File: src/rtl/pc_fetch_block_pkg.sv
// Shared widths, bubble/halt encodings and fetch FSM state type for the PC fetch stage.
package pc_fetch_block_pkg;

  localparam int unsigned ADDR_W  = 8;
  localparam int unsigned INS_W   = 20;
  localparam logic [19:0] NOP_INS = 20'h00000;
  localparam logic [3:0]  HALT_OP = 4'hF;

  typedef enum logic [1:0] {
    S_RUN      = 2'd0,
    S_REDIRECT = 2'd1,
    S_HALT     = 2'd2
  } fetch_state_e;

endpackage

File: src/rtl/pc_fetch_block_if.sv
// Fetch-stage bus: stall/redirect controls and program-memory in, PC/instruction/status out.
interface pc_fetch_block_if #(
  parameter int unsigned ADDR_W = pc_fetch_block_pkg::ADDR_W,
  parameter int unsigned INS_W  = pc_fetch_block_pkg::INS_W
);

  logic              stall;
  logic              stall_pm;
  logic              jump;
  logic [ADDR_W-1:0] jmp_loc;
  logic [INS_W-1:0]  ins_pm;
  logic [ADDR_W-1:0] pm_addr;
  logic [INS_W-1:0]  ins_out;
  logic              ins_valid;
  logic              halted;
  logic [7:0]        stall_cnt;

  // Controller / program-memory side
  modport master (
    output stall, stall_pm, jump, jmp_loc, ins_pm,
    input  pm_addr, ins_out, ins_valid, halted, stall_cnt
  );

  // Fetch block side
  modport slave (
    input  stall, stall_pm, jump, jmp_loc, ins_pm,
    output pm_addr, ins_out, ins_valid, halted, stall_cnt
  );

endinterface

File: src/rtl/pc_fetch_block_pc_reg.sv
// Program counter register: load has priority over increment; increment wraps naturally.
module pc_reg #(
  parameter int unsigned ADDR_W = pc_fetch_block_pkg::ADDR_W
) (
  input  logic              clk,
  input  logic              reset,
  input  logic              load,
  input  logic              inc,
  input  logic [ADDR_W-1:0] d,
  output logic [ADDR_W-1:0] q
);

  always_ff @(posedge clk or posedge reset) begin
    if (reset) begin
      q <= '0;
    end else if (load) begin
      q <= d;
    end else if (inc) begin
      q <= q + 1'b1;
    end
  end

endmodule

File: src/rtl/pc_fetch_block.sv
// Fetch stage: PC sequencing with stall/bubble/redirect handling and a sticky HALT state.
module pc_fetch_block #(
  parameter int unsigned      ADDR_W  = pc_fetch_block_pkg::ADDR_W,
  parameter int unsigned      INS_W   = pc_fetch_block_pkg::INS_W,
  parameter logic [INS_W-1:0] NOP_INS = pc_fetch_block_pkg::NOP_INS
) (
  input logic              clk,
  input logic              reset,
  pc_fetch_block_if.slave  bus
);

  import pc_fetch_block_pkg::*;

  fetch_state_e      state;
  logic [INS_W-1:0]  ins_out_q;
  logic              ins_valid_q;
  logic              halted_q;
  logic [7:0]        stall_cnt_q;
  logic [ADDR_W-1:0] pc_q;
  logic              pc_load;
  logic              pc_inc;
  logic              fetch_real;

  // Only an unstalled, unsquashed, non-jumping RUN cycle captures ins_pm
  always_comb begin
    pc_load    = 1'b0;
    pc_inc     = 1'b0;
    fetch_real = 1'b0;
    unique case (state)
      S_RUN: begin
        if (bus.jump) begin
          pc_load = 1'b1;
        end else begin
          pc_inc     = !bus.stall;
          fetch_real = !bus.stall && !bus.stall_pm;
        end
      end
      S_REDIRECT: pc_inc = !bus.stall;
      default: ;
    endcase
  end

  pc_reg #(.ADDR_W(ADDR_W)) u_pc_reg (
    .clk   (clk),
    .reset (reset),
    .load  (pc_load),
    .inc   (pc_inc),
    .d     (bus.jmp_loc),
    .q     (pc_q)
  );

  always_ff @(posedge clk or posedge reset) begin
    if (reset) begin
      state       <= S_RUN;
      ins_out_q   <= NOP_INS;
      ins_valid_q <= 1'b0;
      halted_q    <= 1'b0;
      stall_cnt_q <= '0;
    end else begin
      if (bus.stall && (stall_cnt_q != '1)) begin
        stall_cnt_q <= stall_cnt_q + 8'd1;
      end
      unique case (state)
        S_RUN: begin
          if (bus.jump) begin
            ins_out_q   <= NOP_INS;
            ins_valid_q <= 1'b0;
            state       <= S_REDIRECT;
          end else if (bus.stall_pm) begin
            ins_out_q   <= NOP_INS;
            ins_valid_q <= 1'b0;
          end else if (fetch_real) begin
            ins_out_q   <= bus.ins_pm;
            ins_valid_q <= 1'b1;
            if (bus.ins_pm[INS_W-1 -: 4] == HALT_OP) begin
              state    <= S_HALT;
              halted_q <= 1'b1;
            end
          end
        end
        S_REDIRECT: begin
          ins_out_q   <= NOP_INS;
          ins_valid_q <= 1'b0;
          state       <= S_RUN;
        end
        S_HALT: begin
          ins_valid_q <= 1'b0;
        end
        default: state <= S_RUN;
      endcase
    end
  end

  assign bus.pm_addr   = pc_q;
  assign bus.ins_out   = ins_out_q;
  assign bus.ins_valid = ins_valid_q;
  assign bus.halted    = halted_q;
  assign bus.stall_cnt = stall_cnt_q;

endmodule

File: src/flat_wrapper.sv
// flat-port wrapper written by rule: the top's interface ports become plain ports
module pc_fetch_block_flat import pc_fetch_block_pkg::*;
#(
  parameter int unsigned      ADDR_W  = pc_fetch_block_pkg::ADDR_W,
  parameter int unsigned      INS_W   = pc_fetch_block_pkg::INS_W,
  parameter logic [INS_W-1:0] NOP_INS = pc_fetch_block_pkg::NOP_INS
)
  (clk, reset, bus_stall, bus_stall_pm, bus_jump, bus_jmp_loc, bus_ins_pm, bus_pm_addr, bus_ins_out, bus_ins_valid, bus_halted, bus_stall_cnt);
  pc_fetch_block_if #(.ADDR_W(ADDR_W), .INS_W(INS_W)) bus_i ();
  input logic clk;
  input logic reset;
  input wire logic [$bits(bus_i.stall)-1:0] bus_stall;
  input wire logic [$bits(bus_i.stall_pm)-1:0] bus_stall_pm;
  input wire logic [$bits(bus_i.jump)-1:0] bus_jump;
  input wire logic [$bits(bus_i.jmp_loc)-1:0] bus_jmp_loc;
  input wire logic [$bits(bus_i.ins_pm)-1:0] bus_ins_pm;
  output wire logic [$bits(bus_i.pm_addr)-1:0] bus_pm_addr;
  output wire logic [$bits(bus_i.ins_out)-1:0] bus_ins_out;
  output wire logic [$bits(bus_i.ins_valid)-1:0] bus_ins_valid;
  output wire logic [$bits(bus_i.halted)-1:0] bus_halted;
  output wire logic [$bits(bus_i.stall_cnt)-1:0] bus_stall_cnt;
  assign bus_i.stall = bus_stall;
  assign bus_i.stall_pm = bus_stall_pm;
  assign bus_i.jump = bus_jump;
  assign bus_i.jmp_loc = bus_jmp_loc;
  assign bus_i.ins_pm = bus_ins_pm;
  assign bus_pm_addr = bus_i.pm_addr;
  assign bus_ins_out = bus_i.ins_out;
  assign bus_ins_valid = bus_i.ins_valid;
  assign bus_halted = bus_i.halted;
  assign bus_stall_cnt = bus_i.stall_cnt;
  pc_fetch_block #(.ADDR_W(ADDR_W), .INS_W(INS_W), .NOP_INS(NOP_INS)) u_core (.clk(clk), .reset(reset), .bus(bus_i));
endmodule
File: config.mk
export PLATFORM = ihp-sg13g2
export DESIGN_NAME = pc_fetch_block_flat
export DESIGN_NICKNAME = d
export VERILOG_FILES = /design/src/rtl/pc_fetch_block_pkg.sv /design/src/rtl/pc_fetch_block_if.sv /design/src/rtl/pc_fetch_block_pc_reg.sv /design/src/rtl/pc_fetch_block.sv /design/src/flat_wrapper.sv
export SDC_FILE = /design/constraint.sdc
export NUM_CORES = 1
export LEC_CHECK = 0
export BUFFER_PORTS_ARGS = -buffer_cell sg13g2_buf_2
export CORE_ASPECT_RATIO = 1.1
export CORE_MARGIN = 24
export CORE_UTILIZATION = 54
export CTS_CLUSTER_SIZE = 7
export DETAILED_ROUTE_END_ITERATION = 6
export HOLD_SLACK_MARGIN = 0.15
export PLACE_DENSITY = 0.86
export RECOVER_POWER = 25
export SYNTH_ARGS = -nofsm -noshare
export SYNTH_HDL_FRONTEND = slang
export SYNTH_SLANG_ARGS = --single-unit
File: constraint.sdc
create_clock -name clk -period 2.3 [get_ports clk]
set_input_delay 0.115 -clock clk [delete_from_list [all_inputs] [get_ports clk]]
set_output_delay 0.115 -clock clk [all_outputs]
set_load 0.1 [all_outputs]
* Word-level counts from Yosys, hierarchy flattened
Index checks and enable logic that the tools add are counted.
** Operators by class
- $add $sub $neg :: 2
- Eq/ne operators :: 8
- Multiplexer cells :: 21
- Bitwise gates (word level) :: 3
- Reduce and logical (&&, ||, !) cells :: 13
** Operators with widths (count)
- 20-bit two-way mux :: 3
- 20-bit one-hot mux with 2 select lines :: 1
- 8-bit by 1-bit adder with 8-bit output, second input constant :: 2
- 8-bit two-way mux :: 2
- 1-bit two-way mux :: 8
- 2-bit two-way mux :: 4
- 8-bit != test, second input constant :: 1
- 3-bit by 2-bit != test with 1-bit output, second input constant :: 2
- 2-bit nonzero test :: 3
- 5-bit AND reduction :: 1
- 4-bit == test, second input constant :: 1
- 4-bit by 3-bit != test with 1-bit output, second input constant :: 1
- 1-bit one-hot mux with 2 select lines :: 2
- 2-bit one-hot mux with 2 select lines :: 1
- 2-bit AND reduction :: 2
- 4-bit AND reduction :: 1
- 3-bit != test, second input constant :: 1
- 1-bit inverter :: 3
- 2-bit by 1-bit == test with 1-bit output, second input constant :: 1
- 2-bit == test, second input constant :: 1
- 1-bit logical AND :: 2
- 1-bit logical NOT :: 2
- 2-bit logical NOT :: 1
- 2-bit OR reduction :: 1
** Storage, ports and cells
- Flip-flop bits (word level) :: 40
- Input port bits :: 33
- Output and inout port bits :: 38
- Word-level logic and storage cells :: 53

* Logic depth before layout (Yosys ltp)
Gate-level depths: netlist of the first run.
- Word-level depth :: 8
- Gate-level depth with buffers :: 6
- Depth with buffers taken out :: 5

* Cells and area by module
A second synthesis of the first run with hierarchy kept.
** Second synthesis, totals
- Cell total of the unflattened synthesis :: 199
- Area total of the unflattened synthesis :: 3797.5 µm²
** Modules (own cells, without submodules)
- pc_fetch_block :: times used 1, cells an instance 147, area an instance 2972.0 µm², sequential area each 1567.6 µm²
- pc_reg :: times used 1, cells an instance 52, area an instance 825.6 µm², sequential area each 391.9 µm²

* Worst setup path before layout of the first run
Ideal clock, no wire load.
- Path kind :: register to register
- Start point :: register u_core.u_pc_reg.q[2]
- End point :: register u_core.u_pc_reg.q[7]
- Setup time :: 0.121 ns
- Arrival time :: 1.146 ns
- Data required time :: 2.179 ns
- Path slack :: 1.033 ns
- Cell stages (with the launch flop) :: 5
- Path buffers :: 0
- Period minus slack after synthesis :: 1.267 ns
- Cells stage by stage :: dfrbpq_1 and3_1 nand4_1 and3_1 or3_1
** On the way
- Word-level cells in the longest chain between the ends :: 3
** Ends and longest elaborated chain
- start, declared :: RTL line pc_fetch_block_pc_reg.sv:10 : output logic [ADDR_W-1:0] q
- start signal, assigned :: RTL line pc_fetch_block_pc_reg.sv:19 : q <= q + 1'b1;
- 8-bit by 1-bit adder with 8-bit output :: RTL line pc_fetch_block_pc_reg.sv:19
- 8-bit two-way mux :: RTL line pc_fetch_block_pc_reg.sv:18 : end else if (inc) begin
- 8-bit two-way mux :: RTL line pc_fetch_block_pc_reg.sv:16 : end else if (load) begin
Every way passes these cells. The select of a mux whose other input is x is not followed.
A chain may end at the register's enable or synchronous reset.

* Worst setup path after layout of the first run
- Start point :: input port bus_jump
- End point :: register u_core.ins_out_q[9] (netlist: u_core.bus.ins_out[9])
** On the way
- Word-level cells in the longest chain between the ends :: 4
- Elaborated cells between the ends (all ways) :: 6
- Those cells by class :: eq/ne: 1; mux: 4; reduce/logical: 1
** Ends and longest elaborated chain
- start, declared :: RTL line flat_wrapper.sv:14 : input wire logic [$bits(bus_i.jump)-1:0] bus_jump;
- 1-bit two-way mux :: RTL line pc_fetch_block.sv:31 : if (bus.jump) begin
- 1-bit two-way mux :: RTL line pc_fetch_block.sv:29 : unique case (state)
- 4-bit by 3-bit != test with 1-bit output (no source line)
- 2-bit AND reduction (no source line)
- end signal, assigned :: RTL line pc_fetch_block.sv:73 : ins_out_q <= bus.ins_pm;
- end, declared :: RTL line pc_fetch_block.sv:15 : logic [INS_W-1:0] ins_out_q;
Several ways; a longest one is shown, not always the timed one.

==> impl_metrics.toml, run 1 <==
[finish]
nFillCells = 255
finalInstanceArea_um2 = 4676
seq_area_um2 = 1960
area_growth_pct = 38.40
drive_gt1_frac = 0.2603
antenna_cells = 0
fin_nets = 350
multi_input_area_um2 = 1243

[clocking]
cts_tree = "built"
insertion_delay_ns = 0.22
cts_resized = 0
root_buffer = "buf_4"
cts_buffer_depth = 2
postCtsSetupRepairBufs = 0
clk_pin_slew_ns = 0.04
clock-sinks = 40
numCtsBuffers = 9
cts_max_level = 3
cts_hold_buf = 33

[synth]
syn_area_per_cell_um2 = 17.33
synth.ff_latch_count = 40
ys.flop_type = "dfrbpq_1"
synth_seq_area_share = 0.5800
synth_nets = 228
synth_commonest_cells = "nand2_1 (43), dfrbpq_1 (40), o21ai_1 (22)"
synth_area_leader_cell = "dfrbpq_1"
synth_area_leaders = "dfrbpq_1 (58%), nand2_1 (9.2%), o21ai_1 (5.9%)"
synth_warnings = 1
synth_top_area_frac = 0.5800
synth_area_um2 = 3378
synth_most_common_cell = "nand2_1"
synthDistinctLibCells = 28
synth_cells = 195

[die]
nWellTaps = 0
io_pins = 71
start_util = 0.5648
die_area_um2 = 16160
die_w_um = 123.4
core_area_um2 = 5982
die_h_um = 131.0
rows = 21

[drt]
drt_iter0_markers = 154
post_drt_via_cell_ratio = 5.371
detail-route-antenna-nets = 0
drc = 0
wl_um = 7709
wl_per_cell_um = 24.47
via_count = 1692
drtPass1Iterations = 4

[setup_path]
cp.arrival_ns = 1.54
crit_path_start = "bus_jump"
ff2ff_setup_slack_ns = 0.96
reg2regPathDepth = 7
rr_startpoint = "u_core.state[0]"
setup.worst_path.class = "in2reg"
critical_path_required_ns = 2.39
start_kind = "input pin"
cp_max_fo = 7
end_kind = "register"

[grt]
grt_pass1_vias = 1757
grt_max_degree = 9
grt_pass1_wl_um = 11860
track_usage = 0.06722
antenna_found_initial = 0
grt-ovfl-total = 0

[power]
power_switching_uw = 488.6
fin_total_pwr_uw = 1761
power_frac_seq = 0.603
p_int_uw = 1272
leakage_uw = 0.1183
sw_frac_of_total = 0.2775
irDropWorstVdd_v = 0.002094
powerDensity_nw_per_um2 = 376.7
comb_power_share = 0.234
power_frac_clock = 0.163

[sta]
final_hold_viol_count = 0
post-route-min-period_ns = 1.443
setup_violations = 0
rsz0062_at_grt = "no"
relSlewSlack = 0.9070
post-route-period-util = 0.6275
tns_ns = 0
slew_viol_final = 0
drv_fanout = 0
clock_skew_ns = 0.003849
tightest_slew_ns = 0.2331
fmax_ghz = 0.6929

[place]
placedInstanceArea_um2 = 4008
place_hpwl_um = 5535
portBuffers = 70
place_congestion = 0.5037

[job]
maxCapViolations = 0

[hold_path]
hold_start = "bus_ins_pm[18]"
min_path_cells = 5
hold_class = "in2reg"

[outcome]
outcome = "completed"
==> metal layers <==
| layer | vias to the layer above | wire length (um) | global-route usage |
|---|---|---|---|
| Metal4 | 0 | 191 | 0 |
| Metal5 | - | 0 | 0 |
| Metal3 | 30 | 2786 | 0.08286 |
| Metal2 | 734 | 4730 | 0.2010 |
| Metal1 | 928 | - | - |
==> cell type report <==
cell class,instances,area share
Clock buffer,9,0.02794
Inverter,11,0.01281
Sequential cell,40,0.4191
Multi-Input combinational cell,137,0.2658
Timing Repair Buffer,118,0.2743
==> power by group through the flow <==
stage | logic, uW | clock network [uW] | registers, uW
floorplan | 67.5 | 0 | 1290
global placement | 379 | 0 | 1070
detailed placement | 382 | 0 | 1070
CTS | 415 | 290 | 1060
global route | 435 | 317 | 1070
finish | 412 | 287 | 1060
==> critical path, cell delays in order <==
cell	delay (ns)
dlygate4sd3_1	0.37
buf_2	0.09
nor3_1	0.15
a21o_1	0.22
buf_1	0.16
buf_1	0.15
buf_1	0.16
nand2_1	0.08
o21ai_1	0.05
==> path summary, 6_finish.rpt <==
path | end
worst max-delay path | u_core.bus.ins_out[9]
worst min-delay path | u_core.state[1]
worst max register to register | u_core.bus.ins_out[9]
worst min register to register | u_core.bus.ins_out[14]
max in group asynchronous | u_core.bus.ins_out[14]
min in group asynchronous | u_core.bus.ins_out[11]
==> kinds of logic (layout without fill, tap and decap cells) <==
kind of cell	count (synthesis)	in the layout	synth area share
xor gates and xnor gates	8	8	0.03437
buffers and inverters	18	138	0.05210
DFF	40	40	0.5800
and+or+nand+nor	87	87	0.2148
muxes	1	1	0.005371
AOI/OAI and AO/OA	41	41	0.1133
==> layout by cell type, fill, tap and decap left out <==
master and instances:
mux2_1 1, nor2_1 9, a22oi_1 1, buf_4 9
a21o_1 1, a21oi_1 16, nand4_1 3, or2_1 3
and2_1 5, nor4_1 1, a21oi_2 1, inv_1 11
nor2b_1 1, nand3_1 9, dfrbpq_1 40, nand2_1 43
buf_1 15, and4_1 1, o21ai_1 22, nand2b_1 1
buf_2 70, dlygate4sd3_1 33, xnor2_1 3, and3_1 3
nor3_1 5, xor2_1 5, nor2_2 2, or3_1 1
==> per-stage QoR <==
stage	utilization	hold slack [ns]	cells	setup WS (ns)
floorplan	-	0.2201	195	1.033
global placement	0.6700	0.2704	273	1.074
detailed placement	0.6700	0.2739	273	1.042
CTS	0.7819	0.1578	315	0.9234
global route	0.7816	0.1904	315	0.7542
finish	0.7816	0.1893	315	0.8568
==> state kept, by name, summed over array words and instances (netlist names) <==
name / cells
u_core.state: 2
u_core.bus.ins_valid: 1
u_core.bus.halted: 1
u_core.u_pc_reg.q: 8
u_core.bus.stall_cnt: 8
u_core.bus.ins_out: 20
No activity file was read; power rests on OpenSTA's default activity.
==> run 2: changes to the inputs <==
- CORE_UTILIZATION: 54 -> 46
- PLACE_DENSITY: 0.86 -> 0.78
- clock period: 2.3 -> 1.2 ns (I/O delays scaled with it)
==> impl_metrics.toml, run 2 (synthesis results as in run 1) <==
[setup_path]
cp_slowest_cell = "dlygate4sd3_1"
critical_path_required_ns = 1.31
setup.worst_path.class = "in2reg"
crit_top_cell = "dlygate4sd3_1"
end_kind = "register"
ff2ff_setup_slack_ns = 0.16
crit_cells = 6
start_kind = "input pin"
crit_buf_inv = 3
cp_max_fo = 6
reg2regPathDepth = 6
cpPeakStageDelay_ns = 0.39
cp.arrival_ns = 1.25
r2r-end = "u_core.bus.ins_out[9]"
path_delay_family = "buffers and inverters"
rr_startpoint = "u_core.state[0]"
worstPathCellList = "dlygate4sd3_1 -> buf_2 -> nor3_2 -> nand2_1 -> o21ai_1 -> dlygate4sd3_1"

[die]
nWellTaps = 0
start_util = 0.4762
core_area_um2 = 7094
rows = 23
die_h_um = 137.9
die_area_um2 = 17880
io_pins = 71
die_w_um = 129.7

[finish]
fin_nets = 353
largest_register_ffs = 20
final_common_cell = "buf_2"
drive_gt1_frac = 0.2154
final_cell_mix = "buf_2 (50), buf_1 (44), nand2_1 (43)"
antenna_cells = 0
area_growth_pct = 40.39

[grt]
track_usage = 0.06168
grt_pass1_wl_um = 12220
grt_max_degree = 9
grt-ovfl-total = 0
antenna_found_initial = 0
grt_pass1_vias = 1776

[hold_path]
hold_path_end = "u_core.state[1]"
hold_start = "bus_jump"
min_path_cells = 5
hold_class = "in2reg"

[clocking]
postCtsSetupRepairBufs = 0
clock-sinks = 40
clk_pin_slew_ns = 0.05
numCtsBuffers = 9
root_buffer = "buf_4"
cts_buffer_depth = 2
cts_max_level = 3
cts_tree = "built"
insertion_delay_ns = 0.23

[power]
leakage_uw = 0.1778
powerDensity_nw_per_um2 = 731.2
fin_total_pwr_uw = 3468
irDropWorstVdd_v = 0.003822

[sta]
drv_fanout = 0
clock_skew_ns = 0.006357
slew_viol_final = 0
final_hold_viol_count = 0
fmax_ghz = 0.8755
tns_ns = 0
relSlewSlack = 0.8236
rsz0062_at_grt = "no"
tightest_slew_ns = 0.4424
post-route-period-util = 0.9518
post-route-min-period_ns = 1.142
setup_violations = 0
setup_ws_ns = 0.05786

[drt]
via_count = 1766
post_drt_via_cell_ratio = 5.434
drt_iter0_markers = 139
wl_per_cell_um = 24.14
detail-route-antenna-nets = 0
drc = 0
drtPass1Iterations = 4
wl_um = 7847

[place]
portBuffers = 70
place_congestion = 0.5229
dp_slack_ns = 0.1128
place_hpwl_um = 5883

[outcome]
outcome = "completed"

[job]
maxCapViolations = 0
## run 2: changes by cell type in the layout (fill, tap and decap cells not counted)
cell      delta
buf_1       +29
nor3_1       -2
buf_2       -20
dfrbpq_1     -5
dfrbpq_2     +5
nor3_2       +2
buf_4        +1
## run 2: layout make-up
class                   count  area (um^2)
fillers                   365         2351
multi-input cells         137         1257
repair buffers            121         1276
flip-flops and latches     40         1969
inverters                  11        59.88
clock buffers              16        181.4
## run 2: worst max path at each step
stage	end	start	slack (ns)
floorplan	u_core.bus.stall_cnt[7]	u_core.bus.stall_cnt[2]	0.03
global placement	u_core.bus.ins_out[8]	u_core.state[0]	0.20
detailed placement	u_core.bus.ins_out[2]	u_core.state[0]	0.11
CTS	u_core.bus.halted	bus_stall	0.02
global route	u_core.bus.halted	bus_stall	0.02
finish	u_core.bus.halted	bus_stall	0.06
## run 2: power by group
| part | total, uW | internal [uW] | switching (uW) |
|---|---|---|---|
| combinational | 789 | 210 | 579 |
| sequential | 2040 | 1950 | 83.8 |
| clock | 643 | 340 | 303 |
| total | 3470 | 2500 | 965 |
## run 2: through the flow
| stage | hold WS, ns | instance area, um^2 | utilization | instances |
|---|---|---|---|---|
| floorplan | 0.1651 | 3387 | - | 195 |
| global placement | 0.2314 | 4048 | 0.5706 | 276 |
| detailed placement | 0.2325 | 4048 | 0.5706 | 276 |
| CTS | 0.1897 | 4768 | 0.6721 | 325 |
| global route | 0.2001 | 4743 | 0.6685 | 325 |
| finish | 0.1906 | 4743 | 0.6685 | 325 |
## run 2: layer usage
layer | global-route usage | routed length [um] | vias up
Metal2 | 0.1747 | 4716 | 795
Metal3 | 0.08319 | 2994 | 35
Metal1 | - | - | 936
Metal4 | 0 | 136 | 0
Metal5 | 0 | 0 | -
## run 2: timing repair
action,in CTS,in global routing
hold endpoints to repair,37,0
endpoints found under the setup margin,0,10
resized for setup,0,3
hold buffers,33,0
## run 2: tightest hold or removal path, cell delays in order
cell and delay [ns]:
buf_2 0.05, or2_1 0.09, nor3_2 0.05, nand4_1 0.06, a21oi_1 0.06
==> run 3: changes to the inputs <==
- MAX_ROUTING_LAYER: default -> Metal4
==> impl_metrics.toml, run 3 (synthesis results as in run 1) <==
[drt]
post_drt_via_cell_ratio = 5.422
wl_um = 7817
wl_per_cell_um = 24.05
drtPass1Iterations = 4
via_count = 1762
drc = 0
drt_iter0_markers = 119
detail-route-antenna-nets = 0

[power]
powerDensity_nw_per_um2 = 731.8
power_switching_uw = 968.3
irDropWorstVdd_v = 0.003835
p_int_uw = 2502
comb_power_share = 0.227
sw_frac_of_total = 0.2790
power_frac_clock = 0.186
power_frac_seq = 0.587
leakage_uw = 0.1778

[setup_path]
ff2ff_setup_slack_ns = 0.16
crit_buf_inv = 3
r2r-end = "u_core.bus.ins_out[8]"
reg2regPathDepth = 6
crit_cells = 6
cp_max_fo = 6
end_kind = "register"
start_kind = "input pin"
crit_end = "u_core.bus.halted"
path_delay_family = "buffers and inverters"
critical_path_required_ns = 1.31
cp.arrival_ns = 1.25
setup.worst_path.class = "in2reg"
crit_top_cell = "dlygate4sd3_1"
crit_path_start = "bus_stall"
cpPeakStageDelay_ns = 0.39
cp_slowest_cell = "dlygate4sd3_1"
rr_startpoint = "u_core.state[0]"
worstPathCellList = "dlygate4sd3_1 -> buf_2 -> nor3_2 -> nand2_1 -> o21ai_1 -> dlygate4sd3_1"

[place]
placedInstanceArea_um2 = 4048
place_congestion = 0.6477
place_hpwl_um = 5883
portBuffers = 70
dp_slack_ns = 0.1128

[die]
nWellTaps = 0
die_w_um = 129.7
start_util = 0.4762
die_h_um = 137.9
io_pins = 71
die_area_um2 = 17880
core_area_um2 = 7094
rows = 23

[grt]
grt_pass1_wl_um = 12280
grt_max_degree = 9
antenna_found_initial = 0
grt-ovfl-total = 0
track_usage = 0.08587
grt_pass1_vias = 1776

[finish]
finalInstanceArea_um2 = 4743
final_util = 0.6685
seq_area_um2 = 1969
nFillCells = 365
multi_input_area_um2 = 1257
fin_nets = 353
drive_gt1_frac = 0.2154
final_common_cell = "buf_2"
antenna_cells = 0
final_cell_mix = "buf_2 (50), buf_1 (44), nand2_1 (43)"
area_growth_pct = 40.39
largest_register_ffs = 20

[sta]
clock_skew_ns = 0.006324
relSlewSlack = 0.8249
rsz0062_at_grt = "no"
tightest_slew_ns = 0.4389
fmax_ghz = 0.8753
setup_violations = 0
slew_viol_final = 0
tns_ns = 0
setup_ws_ns = 0.05755
post-route-period-util = 0.9520
drv_fanout = 0
final_hold_viol_count = 0
post-route-min-period_ns = 1.142

[clocking]
root_buffer = "buf_4"
cts_tree = "built"
clk_pin_slew_ns = 0.05
cts_buffer_depth = 2
numCtsBuffers = 9
insertion_delay_ns = 0.22
cts_max_level = 3
postCtsSetupRepairBufs = 0
clock-sinks = 40

[hold_path]
hold_class = "in2reg"

[job]
maxCapViolations = 0

[outcome]
outcome = "completed"
run 3: worst min-delay path by stage:
stage	start	cells past startpoint	to
floorplan	bus_ins_pm[0]	2	u_core.bus.ins_out[0]
global placement	bus_ins_pm[12]	3	u_core.bus.ins_out[12]
detailed placement	bus_ins_pm[12]	3	u_core.bus.ins_out[12]
CTS	bus_stall_pm	5	u_core.bus.ins_out[16]
global route	bus_jump	5	u_core.state[1]
finish	bus_jump	5	u_core.state[1]
run 3: what timing repair did:
action	4_1_cts	5_1_grt
hold buffers	33	0
setup endpoints to repair	0	10
hold endpoints to repair	37	0
gates resized for setup	0	3
run 3: layer usage:
metal   global-route usage  vias up  routed length [um]
Metal1                   -      939                   -
Metal5                   -        -                   0
Metal4                   0        0                 182
Metal3             0.08280       41                2942
Metal2              0.1758      782                4692
run 3: power groups by stage:
stage	sequential (uW)	clock (uW)	combinational, uW
floorplan	2480	0	129
global placement	2060	0	729
detailed placement	2060	0	736
CTS	2040	656	801
global route	2050	715	832
finish	2040	645	788
run 3: worst register-to-register path: stages (launching register included):
cell and delay (ns):
dfrbpq_1 0.23, nor3_2 0.13, a21o_1 0.16, buf_1 0.10
buf_1 0.16, nand2_1 0.08, o21ai_1 0.05
run 3: layout make-up:
cell class / instances / area share
Inverter: 11 / 0.01262
Multi-Input combinational cell: 137 / 0.2651
Sequential cell: 40 / 0.4151
Clock buffer: 16 / 0.03826
Timing Repair Buffer: 121 / 0.2689
run 3: stage by stage:
step / cells / hold slack (ns) / power [uW]
3_3_place_gp: 276 / 0.2314 / 2785
2_1_floorplan: 195 / 0.1651 / 2608
4_1_cts: 325 / 0.1897 / 3496
3_5_place_dp: 276 / 0.2325 / 2797
6_report: 325 / 0.1903 / 3471
5_1_grt: 325 / 0.1997 / 3600
